`config.mk`:
```
export PLATFORM = ihp-sg13g2
export DESIGN_NAME = sdram_access_arbiter
export DESIGN_NICKNAME = d
export VERILOG_FILES = /design/src/rtl/sdram_access_arbiter.sv
export SDC_FILE = /design/constraint.sdc
export NUM_CORES = 1
export LEC_CHECK = 0
export BUFFER_PORTS_ARGS = -buffer_cell sg13g2_buf_2
export CORE_ASPECT_RATIO = 1.1
export CORE_UTILIZATION = 30
export CTS_CLUSTER_DIAMETER = 30
export DETAILED_ROUTE_END_ITERATION = 10
export PLACE_DENSITY = 0.56
export SLEW_MARGIN = 20
export SYNTH_ARGS = -nofsm -noshare
export SYNTH_HDL_FRONTEND = slang
export SYNTH_SLANG_ARGS = --single-unit
```
`constraint.sdc`:
```
create_clock -name clk -period 1.1 [get_ports clk]
set_input_delay 0.22 -clock clk [delete_from_list [all_inputs] [get_ports clk]]
set_output_delay 0.22 -clock clk [all_outputs]
set_load 0.01 [all_outputs]
```
`src/rtl/sdram_access_arbiter.sv`:
```
`default_nettype none
`timescale 1ns/1ps
//==============================================================================
//  Module   : sdram_access_arbiter
//  Purpose  : Shares the single SDRAM controller slave port (az_*/za_*) among
//             three clients: a record writer (client 0, write-only), a
//             playback reader (client 1) and a waveform/dump reader
//             (client 2). Round-robin grant, Avalon-style waitrequest
//             handling, in-order routing of pipelined read data back to the
//             client that issued the read.
//
//  Ports    : clk, reset_n            clock (CLOCK_50), async active-low reset
//             c0_req/addr/wdata/ack   write client, level request, ack pulse
//             c1_*, c2_*              read clients: req/addr in, ack pulse,
//                                     rdata + rvalid pulse back
//             az_addr/data/rd_n/wr_n  command to the SDRAM controller
//             za_data/valid           read data return from controller
//             za_waitrequest          controller stall
//             rd_underflow            sticky: read data with nothing pending
//
//  Revision : 1.0  initial release
//==============================================================================
module sdram_access_arbiter #(
  parameter int ADDR_W     = 22,
  parameter int DATA_W     = 16,
  parameter int PEND_DEPTH = 4
) (
  input  logic              clk,
  input  logic              reset_n,

  input  logic              c0_req,
  input  logic [ADDR_W-1:0] c0_addr,
  input  logic [DATA_W-1:0] c0_wdata,
  output logic              c0_ack,

  input  logic              c1_req,
  input  logic [ADDR_W-1:0] c1_addr,
  output logic              c1_ack,
  output logic [DATA_W-1:0] c1_rdata,
  output logic              c1_rvalid,

  input  logic              c2_req,
  input  logic [ADDR_W-1:0] c2_addr,
  output logic              c2_ack,
  output logic [DATA_W-1:0] c2_rdata,
  output logic              c2_rvalid,

  output logic [ADDR_W-1:0] az_addr,
  output logic [DATA_W-1:0] az_data,
  output logic              az_rd_n,
  output logic              az_wr_n,
  input  logic [DATA_W-1:0] za_data,
  input  logic              za_valid,
  input  logic              za_waitrequest,

  output logic              rd_underflow
);

  //--------------------------------------------------------------------------
  // Constants
  //--------------------------------------------------------------------------
  localparam int c_ptr_w = (PEND_DEPTH > 1) ? $clog2(PEND_DEPTH) : 1;
  localparam int c_cnt_w = c_ptr_w + 1;

  localparam logic [c_cnt_w-1:0] c_cnt_full = c_cnt_w'(PEND_DEPTH);
  localparam logic [c_cnt_w-1:0] c_cnt_one  = c_cnt_w'(1);
  localparam logic [c_cnt_w-1:0] c_cnt_zero = '0;
  localparam logic [c_ptr_w-1:0] c_ptr_one  = c_ptr_w'(1);

  localparam logic [1:0] c_cli_wr  = 2'd0;
  localparam logic [1:0] c_cli_rd1 = 2'd1;
  localparam logic [1:0] c_cli_rd2 = 2'd2;

  typedef enum logic [0:0] {
    ST_IDLE = 1'b0,   // no command on the bus
    ST_CMD  = 1'b1    // command driven, waiting for waitrequest to drop
  } state_t;

  //--------------------------------------------------------------------------
  // Declarations
  //--------------------------------------------------------------------------
  state_t              r_state;
  state_t              w_state_nxt;

  logic [1:0]          r_owner;      // client that owns the command on the bus
  logic [1:0]          r_rr_ptr;     // first client to consider at next grant
  logic [1:0]          w_owner_nxt;  // client after the owner, wrapping 2 -> 0

  logic                w_rd_room;
  logic [2:0]          w_elig;
  logic                w_grant;
  logic [1:0]          w_sel;
  logic                w_accept;

  // Tag FIFO: one bit per outstanding read, 0 = client 1, 1 = client 2.
  logic [PEND_DEPTH-1:0] r_tag_mem;
  logic [c_ptr_w-1:0]    r_wr_ptr;
  logic [c_ptr_w-1:0]    r_rd_ptr;
  logic [c_cnt_w-1:0]    r_count;
  logic                  w_push;
  logic                  w_pop;
  logic                  w_head;

  //--------------------------------------------------------------------------
  // Eligibility and round-robin selection
  //--------------------------------------------------------------------------
  // Reads are only eligible while the tag FIFO has room. Because at most one
  // command is ever in flight, a read granted here always finds room when it
  // is accepted.
  assign w_rd_room = (r_count != c_cnt_full);

  always_comb begin
    w_elig  = {c2_req & w_rd_room, c1_req & w_rd_room, c0_req};
    w_grant = |w_elig;
    w_sel   = c_cli_wr;
    case (r_rr_ptr)
      c_cli_rd1: begin
        if      (w_elig[1]) w_sel = c_cli_rd1;
        else if (w_elig[2]) w_sel = c_cli_rd2;
        else                w_sel = c_cli_wr;
      end
      c_cli_rd2: begin
        if      (w_elig[2]) w_sel = c_cli_rd2;
        else if (w_elig[0]) w_sel = c_cli_wr;
        else                w_sel = c_cli_rd1;
      end
      default: begin
        if      (w_elig[0]) w_sel = c_cli_wr;
        else if (w_elig[1]) w_sel = c_cli_rd1;
        else                w_sel = c_cli_rd2;
      end
    endcase
  end

  assign w_owner_nxt = (r_owner == c_cli_rd2) ? c_cli_wr : (r_owner + 2'd1);

  //--------------------------------------------------------------------------
  // FSM: state register
  //--------------------------------------------------------------------------
  always_ff @(posedge clk or negedge reset_n) begin
    if (!reset_n) begin
      r_state <= ST_IDLE;
    end else begin
      r_state <= w_state_nxt;
    end
  end

  //--------------------------------------------------------------------------
  // FSM: next state and acknowledge pulses
  //--------------------------------------------------------------------------
  // The ack is combinational so the client sees it in the very cycle the
  // controller takes the command; it can then drop or change its request on
  // the following edge.
  always_comb begin
    w_state_nxt = r_state;
    w_accept    = 1'b0;
    c0_ack      = 1'b0;
    c1_ack      = 1'b0;
    c2_ack      = 1'b0;
    case (r_state)
      ST_IDLE: begin
        if (w_grant) begin
          w_state_nxt = ST_CMD;
        end
      end
      ST_CMD: begin
        if (!za_waitrequest) begin
          w_accept    = 1'b1;
          w_state_nxt = ST_IDLE;
          case (r_owner)
            c_cli_wr:  c0_ack = 1'b1;
            c_cli_rd1: c1_ack = 1'b1;
            default:   c2_ack = 1'b1;
          endcase
        end
      end
      default: begin
        w_state_nxt = ST_IDLE;
      end
    endcase
  end

  //--------------------------------------------------------------------------
  // Command register toward the controller
  //--------------------------------------------------------------------------
  // Address/data are captured at grant and held for the whole CMD state, so a
  // client changing its inputs after grant has no effect on the bus.
  // az_data is only reloaded for writes; during reads it keeps its old value.
  always_ff @(posedge clk or negedge reset_n) begin
    if (!reset_n) begin
      az_addr  <= '0;
      az_data  <= '0;
      az_rd_n  <= 1'b1;
      az_wr_n  <= 1'b1;
      r_owner  <= c_cli_wr;
      r_rr_ptr <= c_cli_wr;
    end else begin
      case (r_state)
        ST_IDLE: begin
          if (w_grant) begin
            r_owner <= w_sel;
            case (w_sel)
              c_cli_wr: begin
                az_addr <= c0_addr;
                az_data <= c0_wdata;
                az_wr_n <= 1'b0;
              end
              c_cli_rd1: begin
                az_addr <= c1_addr;
                az_rd_n <= 1'b0;
              end
              default: begin
                az_addr <= c2_addr;
                az_rd_n <= 1'b0;
              end
            endcase
          end
        end
        ST_CMD: begin
          if (w_accept) begin
            az_rd_n  <= 1'b1;
            az_wr_n  <= 1'b1;
            r_rr_ptr <= w_owner_nxt;
          end
        end
        default: begin
          az_rd_n <= 1'b1;
          az_wr_n <= 1'b1;
        end
      endcase
    end
  end

  //--------------------------------------------------------------------------
  // Tag FIFO of outstanding reads
  //--------------------------------------------------------------------------
  // Data returned while the FIFO is empty cannot be attributed to anyone and
  // is therefore not a pop; it only raises rd_underflow.
  assign w_push = w_accept & (r_owner != c_cli_wr);
  assign w_pop  = za_valid & (r_count != c_cnt_zero);
  assign w_head = r_tag_mem[r_rd_ptr];

  always_ff @(posedge clk or negedge reset_n) begin
    if (!reset_n) begin
      r_tag_mem <= '0;
      r_wr_ptr  <= '0;
      r_rd_ptr  <= '0;
      r_count   <= '0;
    end else begin
      if (w_push) begin
        r_tag_mem[r_wr_ptr] <= (r_owner == c_cli_rd2);
        r_wr_ptr            <= r_wr_ptr + c_ptr_one;
      end
      if (w_pop) begin
        r_rd_ptr <= r_rd_ptr + c_ptr_one;
      end
      case ({w_push, w_pop})
        2'b10:   r_count <= r_count + c_cnt_one;
        2'b01:   r_count <= r_count - c_cnt_one;
        default: r_count <= r_count;
      endcase
    end
  end

  //--------------------------------------------------------------------------
  // Read data return (one cycle after za_valid)
  //--------------------------------------------------------------------------
  // The rdata of the client not targeted keeps its previous value.
  always_ff @(posedge clk or negedge reset_n) begin
    if (!reset_n) begin
      c1_rdata     <= '0;
      c1_rvalid    <= 1'b0;
      c2_rdata     <= '0;
      c2_rvalid    <= 1'b0;
      rd_underflow <= 1'b0;
    end else begin
      c1_rvalid <= 1'b0;
      c2_rvalid <= 1'b0;
      if (w_pop) begin
        if (w_head) begin
          c2_rdata  <= za_data;
          c2_rvalid <= 1'b1;
        end else begin
          c1_rdata  <= za_data;
          c1_rvalid <= 1'b1;
        end
      end
      if (za_valid && (r_count == c_cnt_zero)) begin
        rd_underflow <= 1'b1;
      end
    end
  end

endmodule
`default_nettype wire

```
==> results of run 1 <==
[worst min-delay path, stage by stage]
cell and delay [ns]:
buf_2 0.06, nand2_1 0.03, nand3_1 0.05
[worst paths after layout]
| kind | depth (start not counted) | endpoint | slack, ns | from |
|---|---|---|---|---|
| max in group asynchronous | 3 | az_data[11]$_DFFE_PN0P_ | 0.61 | reset_n |
| min reg2reg | 1 | rd_underflow$_DFFE_PN0P_ | 0.28 | rd_underflow$_DFFE_PN0P_ |
| max | 8 | az_addr[21]$_DFFE_PN0P_ | -0.02 | r_count[0]$_DFFE_PN0P_ |
| min in group asynchronous | 1 | az_addr[19]$_DFFE_PN0P_ | 0.20 | reset_n |
| max reg2reg | 8 | az_addr[21]$_DFFE_PN0P_ | -0.02 | r_count[0]$_DFFE_PN0P_ |
| min | 3 | az_addr[15]$_DFFE_PN0P_ | 0.11 | c0_addr[15] |
[cell type report]
| cell class | instances | area [um^2] | share of cell area [%] |
|---|---|---|---|
| Sequential cell | 91 | 4470 | 42.1 |
| Timing Repair Buffer | 265 | 2800 | 26.4 |
| Multi-Input combinational cell | 211 | 2490 | 23.5 |
| Clock buffer | 17 | 749 | 7.07 |
| Inverter | 11 | 63.5 | 0.599 |
| Clock inverter | 5 | 27.2 | 0.257 |
[repair_timing]
item,CTS,global route
resized for setup,16,23
endpoints found under the setup margin,38,69
pin swaps,4,14
setup buffers,9,5
[cells in the mapped netlist]
master and instances:
buf_8 8, mux2_1 48, a22oi_1 23, a21oi_1 15, nor2_1 5, mux4_1 1
nand3_1 22, nand2b_2 1, a21o_1 10, nor2_2 2, nor2b_1 3, buf_2 9
xnor2_1 6, inv_1 10, and4_1 1, dfrbpq_1 91, or2_1 1, nor3_2 1
nor3_1 5, o21ai_1 4, nand2b_1 2, nand2_1 51, nand3b_1 1, a221oi_1 3
and2_1 6, inv_2 1, buf_4 1
[power by group through the flow]
| stage | registers (uW) | logic [uW] | clock network, uW |
|---|---|---|---|
| after CTS | 7100 | 3900 | 3270 |
| after floorplan | 7260 | 1690 | 0 |
| after global routing | 7230 | 4240 | 3390 |
| after detailed placement | 7110 | 3840 | 0 |
| after global placement | 7100 | 3790 | 0 |
| final | 7100 | 3920 | 3210 |
[metrics by stage]
stage / util, % / total power [uW]
after floorplan: - / 8950
after global placement: 40.7 / 10900
after detailed placement: 40.7 / 11000
after CTS: 44.7 / 14300
after global routing: 45.3 / 14900
final: 45.3 / 14200
[sequential cells by signal, indices dropped and copies added, names as in the netlist]
signal and flops:
az_rd_n 1, rd_underflow 1, r_owner 2, c1_rdata 16, r_wr_ptr 2, r_rd_ptr 2, az_wr_n 1, az_data 16
c2_rvalid 1, r_rr_ptr 2, r_state 1, c1_rvalid 1, az_addr 22, c2_rdata 16, r_count 3, r_tag_mem 4
[layer usage]
layer	vias up	share of wire [%]	global-route usage, %
Metal5	-	0	0
Metal4	0	0.73	0
Metal3	30	50	11.7
Metal2	1489	50	14.7
Metal1	1769	-	-
[cell families after synthesis]
logic type / count (synthesis) / share of synthesized area, %
DFF: 91 / 61.6
AOI/OAI and AO/OA: 55 / 8.19
and+or+nand+nor: 101 / 11.6
buffers and inverters: 29 / 4.79
xor gates and xnor gates: 6 / 1.20
muxes: 49 / 12.6
==> out/results.ini, run 1 <==
[outcome]
status = complete, but fails checks
violations = fanout limit, setup timing

[yosys]
netlist.area_leader.share_pct = 61.6
yosys.cell_types.count = 27
syn-num-nets = 436
ys_seq_elements = 91
syn_inst = 331
yosys.area.top_type = dfrbpq_1
synth_area_mm2 = 0.00723
synth_area_leaders = dfrbpq_1, mux2_1, nand2_1
synth.yosys.warnings = 1
syn_area_per_cell_um2 = 21.9
synth-seq-area-share_pct = 61.6

[pwr]
p_int_uw = 11100
comb_power_share_pct = 27.6
sw_frac_of_total_pct = 22.0
p_leak_uw = 0.891
p_sw_uw = 3140
p_clk_share_pct = 22.5
pwr-share-seq_pct = 49.9
powerDensity_mw_per_mm2 = 1340
ir_worst_vdd_mv = 18.1

[routing]
wl_per_cell_um = 29.4
vias = 3288
wirelength_mm = 17.6
wl_metal2_mm = 8.75
vias_per_cell = 5.48
detail_route.iter0.violations = 149
drcViolationCount = 0
first_pass_iters = 4
wl_metal4_um = 128
dr_wl_metal3_mm = 8.75
ant_nets = 0

[placement]
place_ws_ns = -0.149
io_buffer_count = 182
dp_hpwl_mm = 14.1
place.gp.congestion = 0.625
placed_area_mm2 = 0.00952
dp_cells = 564

[layout]
fin_area_mm2 = 0.0106
final-instance-count-excl-fill = 600
nFillCells = 1374
layout_commonest_cell = buf_2
final_cell_mix = buf_2, dfrbpq_1, mux2_1
diodes = 0
final_nets = 702
syn_to_final_growth_pct = 46.6
drive_gt1_share_pct = 45.3

[die]
row_count = 42
io-pin-count = 183
die_area_mm2 = 0.0362
fp.dieW_um = 183
tap_cells = 0
die_h_um = 198
core_mm2 = 0.0234
start_util_pct = 30.9

[cts]
clk_pin_slew_ns = 0.03
htree_levels = 4
cts.hold.buffers_added = 0
cts_buffers = 17
tritoncts = built
cts.path.max_buffers = 2
clock_sinks = 91
clk_latency_ns = 0.30
clockRootBuffer = buf_8

[worst_setup_path]
path_cells = nor2_2 -> a21o_1 -> a221oi_1 -> buf_8 -> buf_8 -> buf_16 -> nand2_1 -> nand3_1
crit_top_cell = buf_8
path_max_fanout = 7
cp_num_buf_inv = 3
cp.arrival_ns = 1.30
end_kind = flip-flop
cp_slowest_cell = a221oi_1
critPathKind = flip-flop to flip-flop
required_ns = 1.27
max_stage_delay_ns = 0.23
startpoint_type = flip-flop
cp_top_family = compound AO/OA/AOI/OAI gates

[timing]
tightest_slew_ns = 0.225
slew_viol_final = 0
min_period_over_period_pct = 102
rsz0062_at_grt = true
fin_skew_ns = 0.00710
setup_tns_ns = -0.434
period_needed_ns = 1.12
finalWorstSetupSlack_ns = -0.0249
setup-violations-final = 29
hold_viol_final = 0
fin_hold_ws_ns = 0.105
drv_fanout = 1
max_freq_mhz = 889
max_slew_margin_pct = 91.0

[hold_path]
hold_class = primary input to flip-flop

[global_route]
antenna_found_initial = 0
overflow = 0
grt_max_degree = 17
grt_util_all_layers_pct = 6.55
grt_pass1_wl_mm = 26.4
grt_pass1_vias = 3705

[flow_run]
drv_cap = 0

No activity file was read; power rests on OpenSTA's default activity.
==> inputs of run 2 (changes only) <==
--- a/config.mk
+++ b/config.mk
@@ -10,6 +10,7 @@
 export CORE_UTILIZATION = 30
 export CTS_CLUSTER_DIAMETER = 30
 export DETAILED_ROUTE_END_ITERATION = 10
+export GPL_TIMING_DRIVEN = 0
 export PLACE_DENSITY = 0.56
 export SLEW_MARGIN = 20
 export SYNTH_ARGS = -nofsm -noshare
==> run 2 against run 1 <==
  * The flow still finishes with violations (fanout limit, setup timing)
  * Sequential power barely moved
  * Maximum frequency is 3.8% lower
  * Sequential cell count unchanged
  * Register-to-register slack got worse by 0.04 ns
  * Critical path depth shrank 1
  * First-iteration DRC count rose by 11%
  * Combinational power increased by 3%
  * Via count rose by 0.79%
  * Non-clock buffer count is 2 lower
  * Global-route usage grew 0.15 points
==> out/results.ini, run 2 (synthesis gave the netlist of run 1 again) <==
[outcome]
status = complete, but fails checks
violations = fanout limit, setup timing

[die]
fp.dieW_um = 183  ; unchanged
tap_cells = 0  ; unchanged
core_mm2 = 0.0234  ; unchanged
row_count = 42  ; unchanged
start_util_pct = 30.9  ; unchanged
die_area_mm2 = 0.0362  ; unchanged
die_h_um = 198  ; unchanged
io-pin-count = 183  ; unchanged

[worst_setup_path]
max_stage_delay_ns = 0.20  ; -0.03 ns
r2r_slack_ns = -0.07  ; -0.04 ns
path_max_fanout = 8  ; +1
cp.arrival_ns = 1.34  ; +0.04 ns
end_kind = flip-flop
startpoint_type = flip-flop
cp_slowest_cell = dfrbpq_2
path_cells = nor2_2 -> a21o_1 -> a221oi_1 -> buf_2 -> buf_8 -> buf_16 -> mux2_1
timing.critical_path.from = r_count[1]$_DFFE_PN0P_
r2r_cells = 7  ; -1
r2r-end = az_data[11]$_DFFE_PN0P_
critPathKind = flip-flop to flip-flop
r2r-start = r_count[1]$_DFFE_PN0P_
required_ns = 1.27  ; about the same

[layout]
multi_input_area_mm2 = 0.00251  ; +0.51%
final_util_pct = 45.6  ; +0.32 points
regMostFlops = az_addr
final_cell_mix = buf_2, dfrbpq_1, mux2_1
syn_to_final_growth_pct = 47.6
final_nets = 700  ; -0.28%
ff_latch_area_mm2 = 0.00447  ; about the same
drive_gt1_share_pct = 45.7  ; +0.32 points
largest_reg_flops = 22  ; unchanged
fin_area_mm2 = 0.0107  ; +0.70%
diodes = 0  ; unchanged
final-instance-count-excl-fill = 598  ; -0.33%
nFillCells = 1373  ; -0.073%
layout_commonest_cell = buf_2

[routing]
ant_nets = 0  ; unchanged
dr_wl_metal3_mm = 9.13  ; +4.4%
vias = 3314  ; +0.79%
wl_metal4_um = 128  ; unchanged
drcViolationCount = 0  ; unchanged
vias_per_cell = 5.54  ; +1.1%
wl_per_cell_um = 30.5  ; +3.9%
first_pass_iters = 4  ; unchanged
wirelength_mm = 18.3  ; +3.6%
wl_metal2_mm = 9.00  ; +2.8%
detail_route.iter0.violations = 165  ; +11%

[flow_run]
drv_cap = 0  ; unchanged

[cts]
cts.path.max_buffers = 2  ; unchanged
cts_buffers = 17  ; unchanged
clk_latency_ns = 0.30  ; about the same
clockRootBuffer = buf_8
clock_sinks = 91  ; unchanged
htree_levels = 4  ; unchanged
tritoncts = built
cts.hold.buffers_added = 0  ; unchanged
clk_pin_slew_ns = 0.03  ; about the same

[pwr]
powerDensity_mw_per_mm2 = 1340  ; about the same
power_uw = 14300  ; +0.74%
ir_worst_vdd_mv = 11.8  ; -35%
p_leak_uw = 0.887  ; -0.40%

[timing]
min_period_over_period_pct = 106  ; +4.1 points
hold_viol_final = 0  ; unchanged
rsz0062_at_grt = true
tightest_slew_ns = 0.239  ; +0.0140 ns
fin_skew_ns = 0.00624  ; -0.000864 ns
max_slew_margin_pct = 90.5  ; -0.56 points
drv_fanout = 1  ; unchanged
slew_viol_final = 0  ; unchanged
period_needed_ns = 1.17  ; +0.0448 ns
max_freq_mhz = 855  ; -3.8%
setup-violations-final = 39  ; +34%
finalWorstSetupSlack_ns = -0.0697  ; -0.0448 ns

[placement]
io_buffer_count = 182  ; unchanged
dp_cells = 541  ; -4.1%
dp_hpwl_mm = 14.3  ; +1.0%
place.gp.congestion = 0.591  ; -5.5%
placed_area_mm2 = 0.00909  ; -4.5%

[global_route]
overflow = 0  ; unchanged
grt_max_degree = 17  ; unchanged
antenna_found_initial = 0  ; unchanged
grt_util_all_layers_pct = 6.70  ; +0.15 points
grt_pass1_wl_mm = 26.8  ; +1.3%
grt_pass1_vias = 3771  ; +1.8%

[hold_path]
hold_class = primary input to flip-flop
hp-start = c0_addr[0]
hold_depth = 3  ; unchanged
min_to = az_addr[0]$_DFFE_PN0P_

[run 2: cell count changes in the layout (fill, tap and decap cells not counted), sizes merged]
cell	previous run	this run
buf	282	280
[run 2: per-stage QoR]
stage	hold slack [ns]	setup slack (ns)	setup TNS (ns)
detailed placement	0.276	-0.542	-28.84
global placement	0.273	-0.506	-50.81
floorplan	0.261	0.0248	0
CTS	0.0875	-0.0946	-2.50
global route	0.0934	-0.151	-5.06
finish	0.107	-0.0697	-1.83
[run 2: worst max-delay path by stage]
stage	to	slack, ns	cells after the start
2_1_floorplan	az_addr[12]$_DFFE_PN0P_	0.02	8
3_3_place_gp	c2_rdata[15]$_DFFE_PN0P_	-0.51	1
3_5_place_dp	c1_rdata[14]$_DFFE_PN0P_	-0.54	8
4_1_cts	az_data[11]$_DFFE_PN0P_	-0.09	7
5_1_grt	az_addr[15]$_DFFE_PN0P_	-0.15	9
6_report	az_data[11]$_DFFE_PN0P_	-0.07	7
[run 2: per-layer routing]
layer | share of wire [%] | global-route usage (%)
Metal2 | 49 | 15.1
Metal3 | 50 | 12.0
Metal5 | 0 | 0
Metal4 | 0.70 | 0
[run 2: power breakdown]
part,internal (uW),total [uW],switching [uW]
sequential,6550,7090,543
clock,2190,3200,1010
combinational,2410,4040,1630
total,11100,14300,3180
[run 2: repair_timing]
action | CTS | global route
setup buffers | 28 | 11
resized for setup | 75 | 20
endpoints found under the setup margin | 86 | 80
hold endpoints to repair | 0 | 0
cloned | 0 | 0
pin swaps | 5 | 19
[run 2: layout make-up]
class / instances / area share (%)
plain buffers: 16 / 2.97
clock buffers: 17 / 7.02
clock inverters: 5 / 0.255
inverters: 11 / 0.663
multi-input cells: 211 / 23.5
flip-flops and latches: 91 / 41.9
repair buffers: 247 / 23.7
[run 2: worst max-delay path: cells and delay by family, from the launching register on]
kind / cells / cell delay (ns)
compound gates: 2 / 0.32
buf+inv: 3 / 0.31
flops: 1 / 0.20
mux: 1 / 0.15
simple gates: 1 / 0.06
==> inputs of run 3 (changes only) <==
--- a/config.mk
+++ b/config.mk
@@ -11,6 +11,7 @@
 export CTS_CLUSTER_DIAMETER = 30
 export DETAILED_ROUTE_END_ITERATION = 10
 export GPL_TIMING_DRIVEN = 0
+export MAX_ROUTING_LAYER = Metal4
 export PLACE_DENSITY = 0.56
 export SLEW_MARGIN = 20
 export SYNTH_ARGS = -nofsm -noshare
==> run 3 against run 2 <==
  * The run still ends with fanout limit, setup timing unresolved
  * Design area is the same
  * Sequential share of layout area is the same
  * Via count grew 0.97%
  * Count of clock-buffer cells in the layout is the same
  * Largest power group unchanged
  * Highest routed layer unchanged
==> out/results.ini, run 3 (synthesis gave the netlist of run 1 again) <==
[die]
tap_cells = 0  ; unchanged
start_util_pct = 30.9  ; unchanged
die_h_um = 198  ; unchanged
io-pin-count = 183  ; unchanged
row_count = 42  ; unchanged
core_mm2 = 0.0234  ; unchanged
die_area_mm2 = 0.0362  ; unchanged
fp.dieW_um = 183  ; unchanged

[global_route]
grt_pass1_wl_mm = 26.9  ; +0.22%
overflow = 0  ; unchanged
grt_max_degree = 17  ; unchanged
antenna_found_initial = 0  ; unchanged
grt_pass1_vias = 3798  ; +0.72%
grt_util_all_layers_pct = 9.27  ; +2.6 points

[outcome]
violations = fanout limit, setup timing
status = complete, but fails checks

[timing]
fin_skew_ns = 0.00584  ; -0.000398 ns
min_period_over_period_pct = 106  ; -0.73 points
slew_viol_final = 0  ; unchanged
hold_viol_final = 0  ; unchanged
max_slew_margin_pct = 90.5  ; about the same
period_needed_ns = 1.16  ; -0.00808 ns
setup-violations-final = 37  ; -5.1%
max_freq_mhz = 861  ; +0.70%
drv_fanout = 1  ; unchanged
setup_tns_ns = -1.58  ; +0.246 ns
finalWorstSetupSlack_ns = -0.0616  ; +0.00808 ns
tightest_slew_ns = 0.239  ; -0.0000386 ns
rsz0062_at_grt = true

[routing]
wirelength_mm = 18.3  ; about the same
vias_per_cell = 5.60  ; +0.97%
drcViolationCount = 0  ; unchanged
vias = 3346  ; +0.97%
wl_per_cell_um = 30.5  ; about the same
ant_nets = 0  ; unchanged
first_pass_iters = 4  ; unchanged
detail_route.iter0.violations = 167  ; +1.2%

[layout]
final_nets = 700  ; unchanged
largest_reg_flops = 22  ; unchanged
final_cell_mix = buf_2, dfrbpq_1, mux2_1
fin_area_mm2 = 0.0107  ; unchanged
ff_latch_area_mm2 = 0.00447  ; unchanged
layout_commonest_cell = buf_2
syn_to_final_growth_pct = 47.6  ; unchanged
multi_input_area_mm2 = 0.00251  ; unchanged
diodes = 0  ; unchanged
regMostFlops = az_addr
nFillCells = 1373  ; unchanged
drive_gt1_share_pct = 45.7  ; unchanged

[cts]
clk_pin_slew_ns = 0.03  ; about the same
clockRootBuffer = buf_8
cts_buffers = 17  ; unchanged
tritoncts = built
clk_latency_ns = 0.29  ; about the same
cts.hold.buffers_added = 0  ; unchanged
htree_levels = 4  ; unchanged
cts.path.max_buffers = 2  ; unchanged
clock_sinks = 91  ; unchanged

[worst_setup_path]
max_stage_delay_ns = 0.20  ; about the same
r2r-start = r_count[1]$_DFFE_PN0P_
cp.arrival_ns = 1.34  ; about the same
r2r_slack_ns = -0.06  ; about the same
timing.critical_path.from = r_count[1]$_DFFE_PN0P_
path_max_fanout = 8  ; unchanged
required_ns = 1.27  ; about the same
cp_num_buf_inv = 3  ; unchanged
crit_end = az_data[11]$_DFFE_PN0P_
startpoint_type = flip-flop
cp_slowest_cell = dfrbpq_2
r2r-end = az_data[11]$_DFFE_PN0P_
cp_top_family = compound AO/OA/AOI/OAI gates
end_kind = flip-flop
r2r_cells = 7  ; unchanged
critPathKind = flip-flop to flip-flop
cp_num_cells = 7  ; unchanged
path_cells = nor2_2 -> a21o_1 -> a221oi_1 -> buf_2 -> buf_8 -> buf_16 -> mux2_1

[placement]
place.gp.congestion = 0.745  ; +26%
io_buffer_count = 182  ; unchanged
dp_hpwl_mm = 14.3  ; unchanged
placed_area_mm2 = 0.00909  ; unchanged
place_ws_ns = -0.542  ; unchanged

[hold_path]
hold_class = primary input to flip-flop
hold_depth = 3  ; unchanged

[flow_run]
drv_cap = 0  ; unchanged

[pwr]
p_leak_uw = 0.887  ; unchanged
power_uw = 14300  ; about the same
powerDensity_mw_per_mm2 = 1340  ; about the same
ir_worst_vdd_mv = 11.8  ; about the same

-- run 3: cell counts in the layout (fill, tap and decap cells not counted) --
No cell type changed its count.
-- run 3: cell type report --
| cell class | instances | share of cell area [%] |
|---|---|---|
| Clock buffer | 17 | 7.02 |
| Sequential cell | 91 | 41.9 |
| Timing Repair Buffer | 247 | 23.7 |
| Clock inverter | 5 | 0.255 |
| Inverter | 11 | 0.663 |
| Multi-Input combinational cell | 211 | 23.5 |
| Buffer | 16 | 2.97 |
-- run 3: worst reg2reg max path, stage delays in order, from the launching register on --
cell and delay (ns):
dfrbpq_2 0.20, nor2_2 0.06, a21o_1 0.13, a221oi_1 0.19
buf_2 0.15, buf_8 0.09, buf_16 0.08, mux2_1 0.15
-- run 3: layer usage --
layer,routed length [um],part of all wire (%),up-vias,track usage [%]
Metal1,-,-,1765,-
Metal2,8940,49,1544,15.1
Metal3,9110,50,37,11.9
Metal4,205,1.1,0,0
Metal5,0,0,-,-
-- run 3: where the power goes --
part	switching, uW	internal, uW
registers	540	6550
logic	1620	2410
clock network	1010	2190
-- run 3: worst min-delay path by stage --
| stage | startpoint | end | slack (ns) |
|---|---|---|---|
| 6_report | c0_addr[6] | az_addr[6]$_DFFE_PN0P_ | 0.11 |
| 5_1_grt | c0_addr[4] | az_addr[4]$_DFFE_PN0P_ | 0.09 |
| 4_1_cts | c0_addr[6] | az_addr[6]$_DFFE_PN0P_ | 0.09 |
| 3_5_place_dp | r_tag_mem[2]$_DFFE_PN0P_ | r_tag_mem[2]$_DFFE_PN0P_ | 0.28 |
| 3_3_place_gp | r_tag_mem[3]$_DFFE_PN0P_ | r_tag_mem[3]$_DFFE_PN0P_ | 0.27 |
| 2_1_floorplan | r_tag_mem[1]$_DFFE_PN0P_ | r_tag_mem[1]$_DFFE_PN0P_ | 0.26 |
-- run 3: through the flow --
| step | cells | util (%) | hold slack (ns) |
|---|---|---|---|
| 2_1_floorplan | 331 | - | 0.261 |
| 3_3_place_gp | 513 | 38.0 | 0.273 |
| 3_5_place_dp | 541 | 38.8 | 0.276 |
| 4_1_cts | 590 | 45.0 | 0.0875 |
| 5_1_grt | 598 | 45.6 | 0.0922 |
| 6_report | 598 | 45.6 | 0.107 |
-- run 3: what timing repair did --
item	4_1_cts	5_1_grt
setup buffers	28	11
pin swaps	5	19
gates cloned	0	0
setup endpoints to repair	86	79
gates resized for setup	75	20
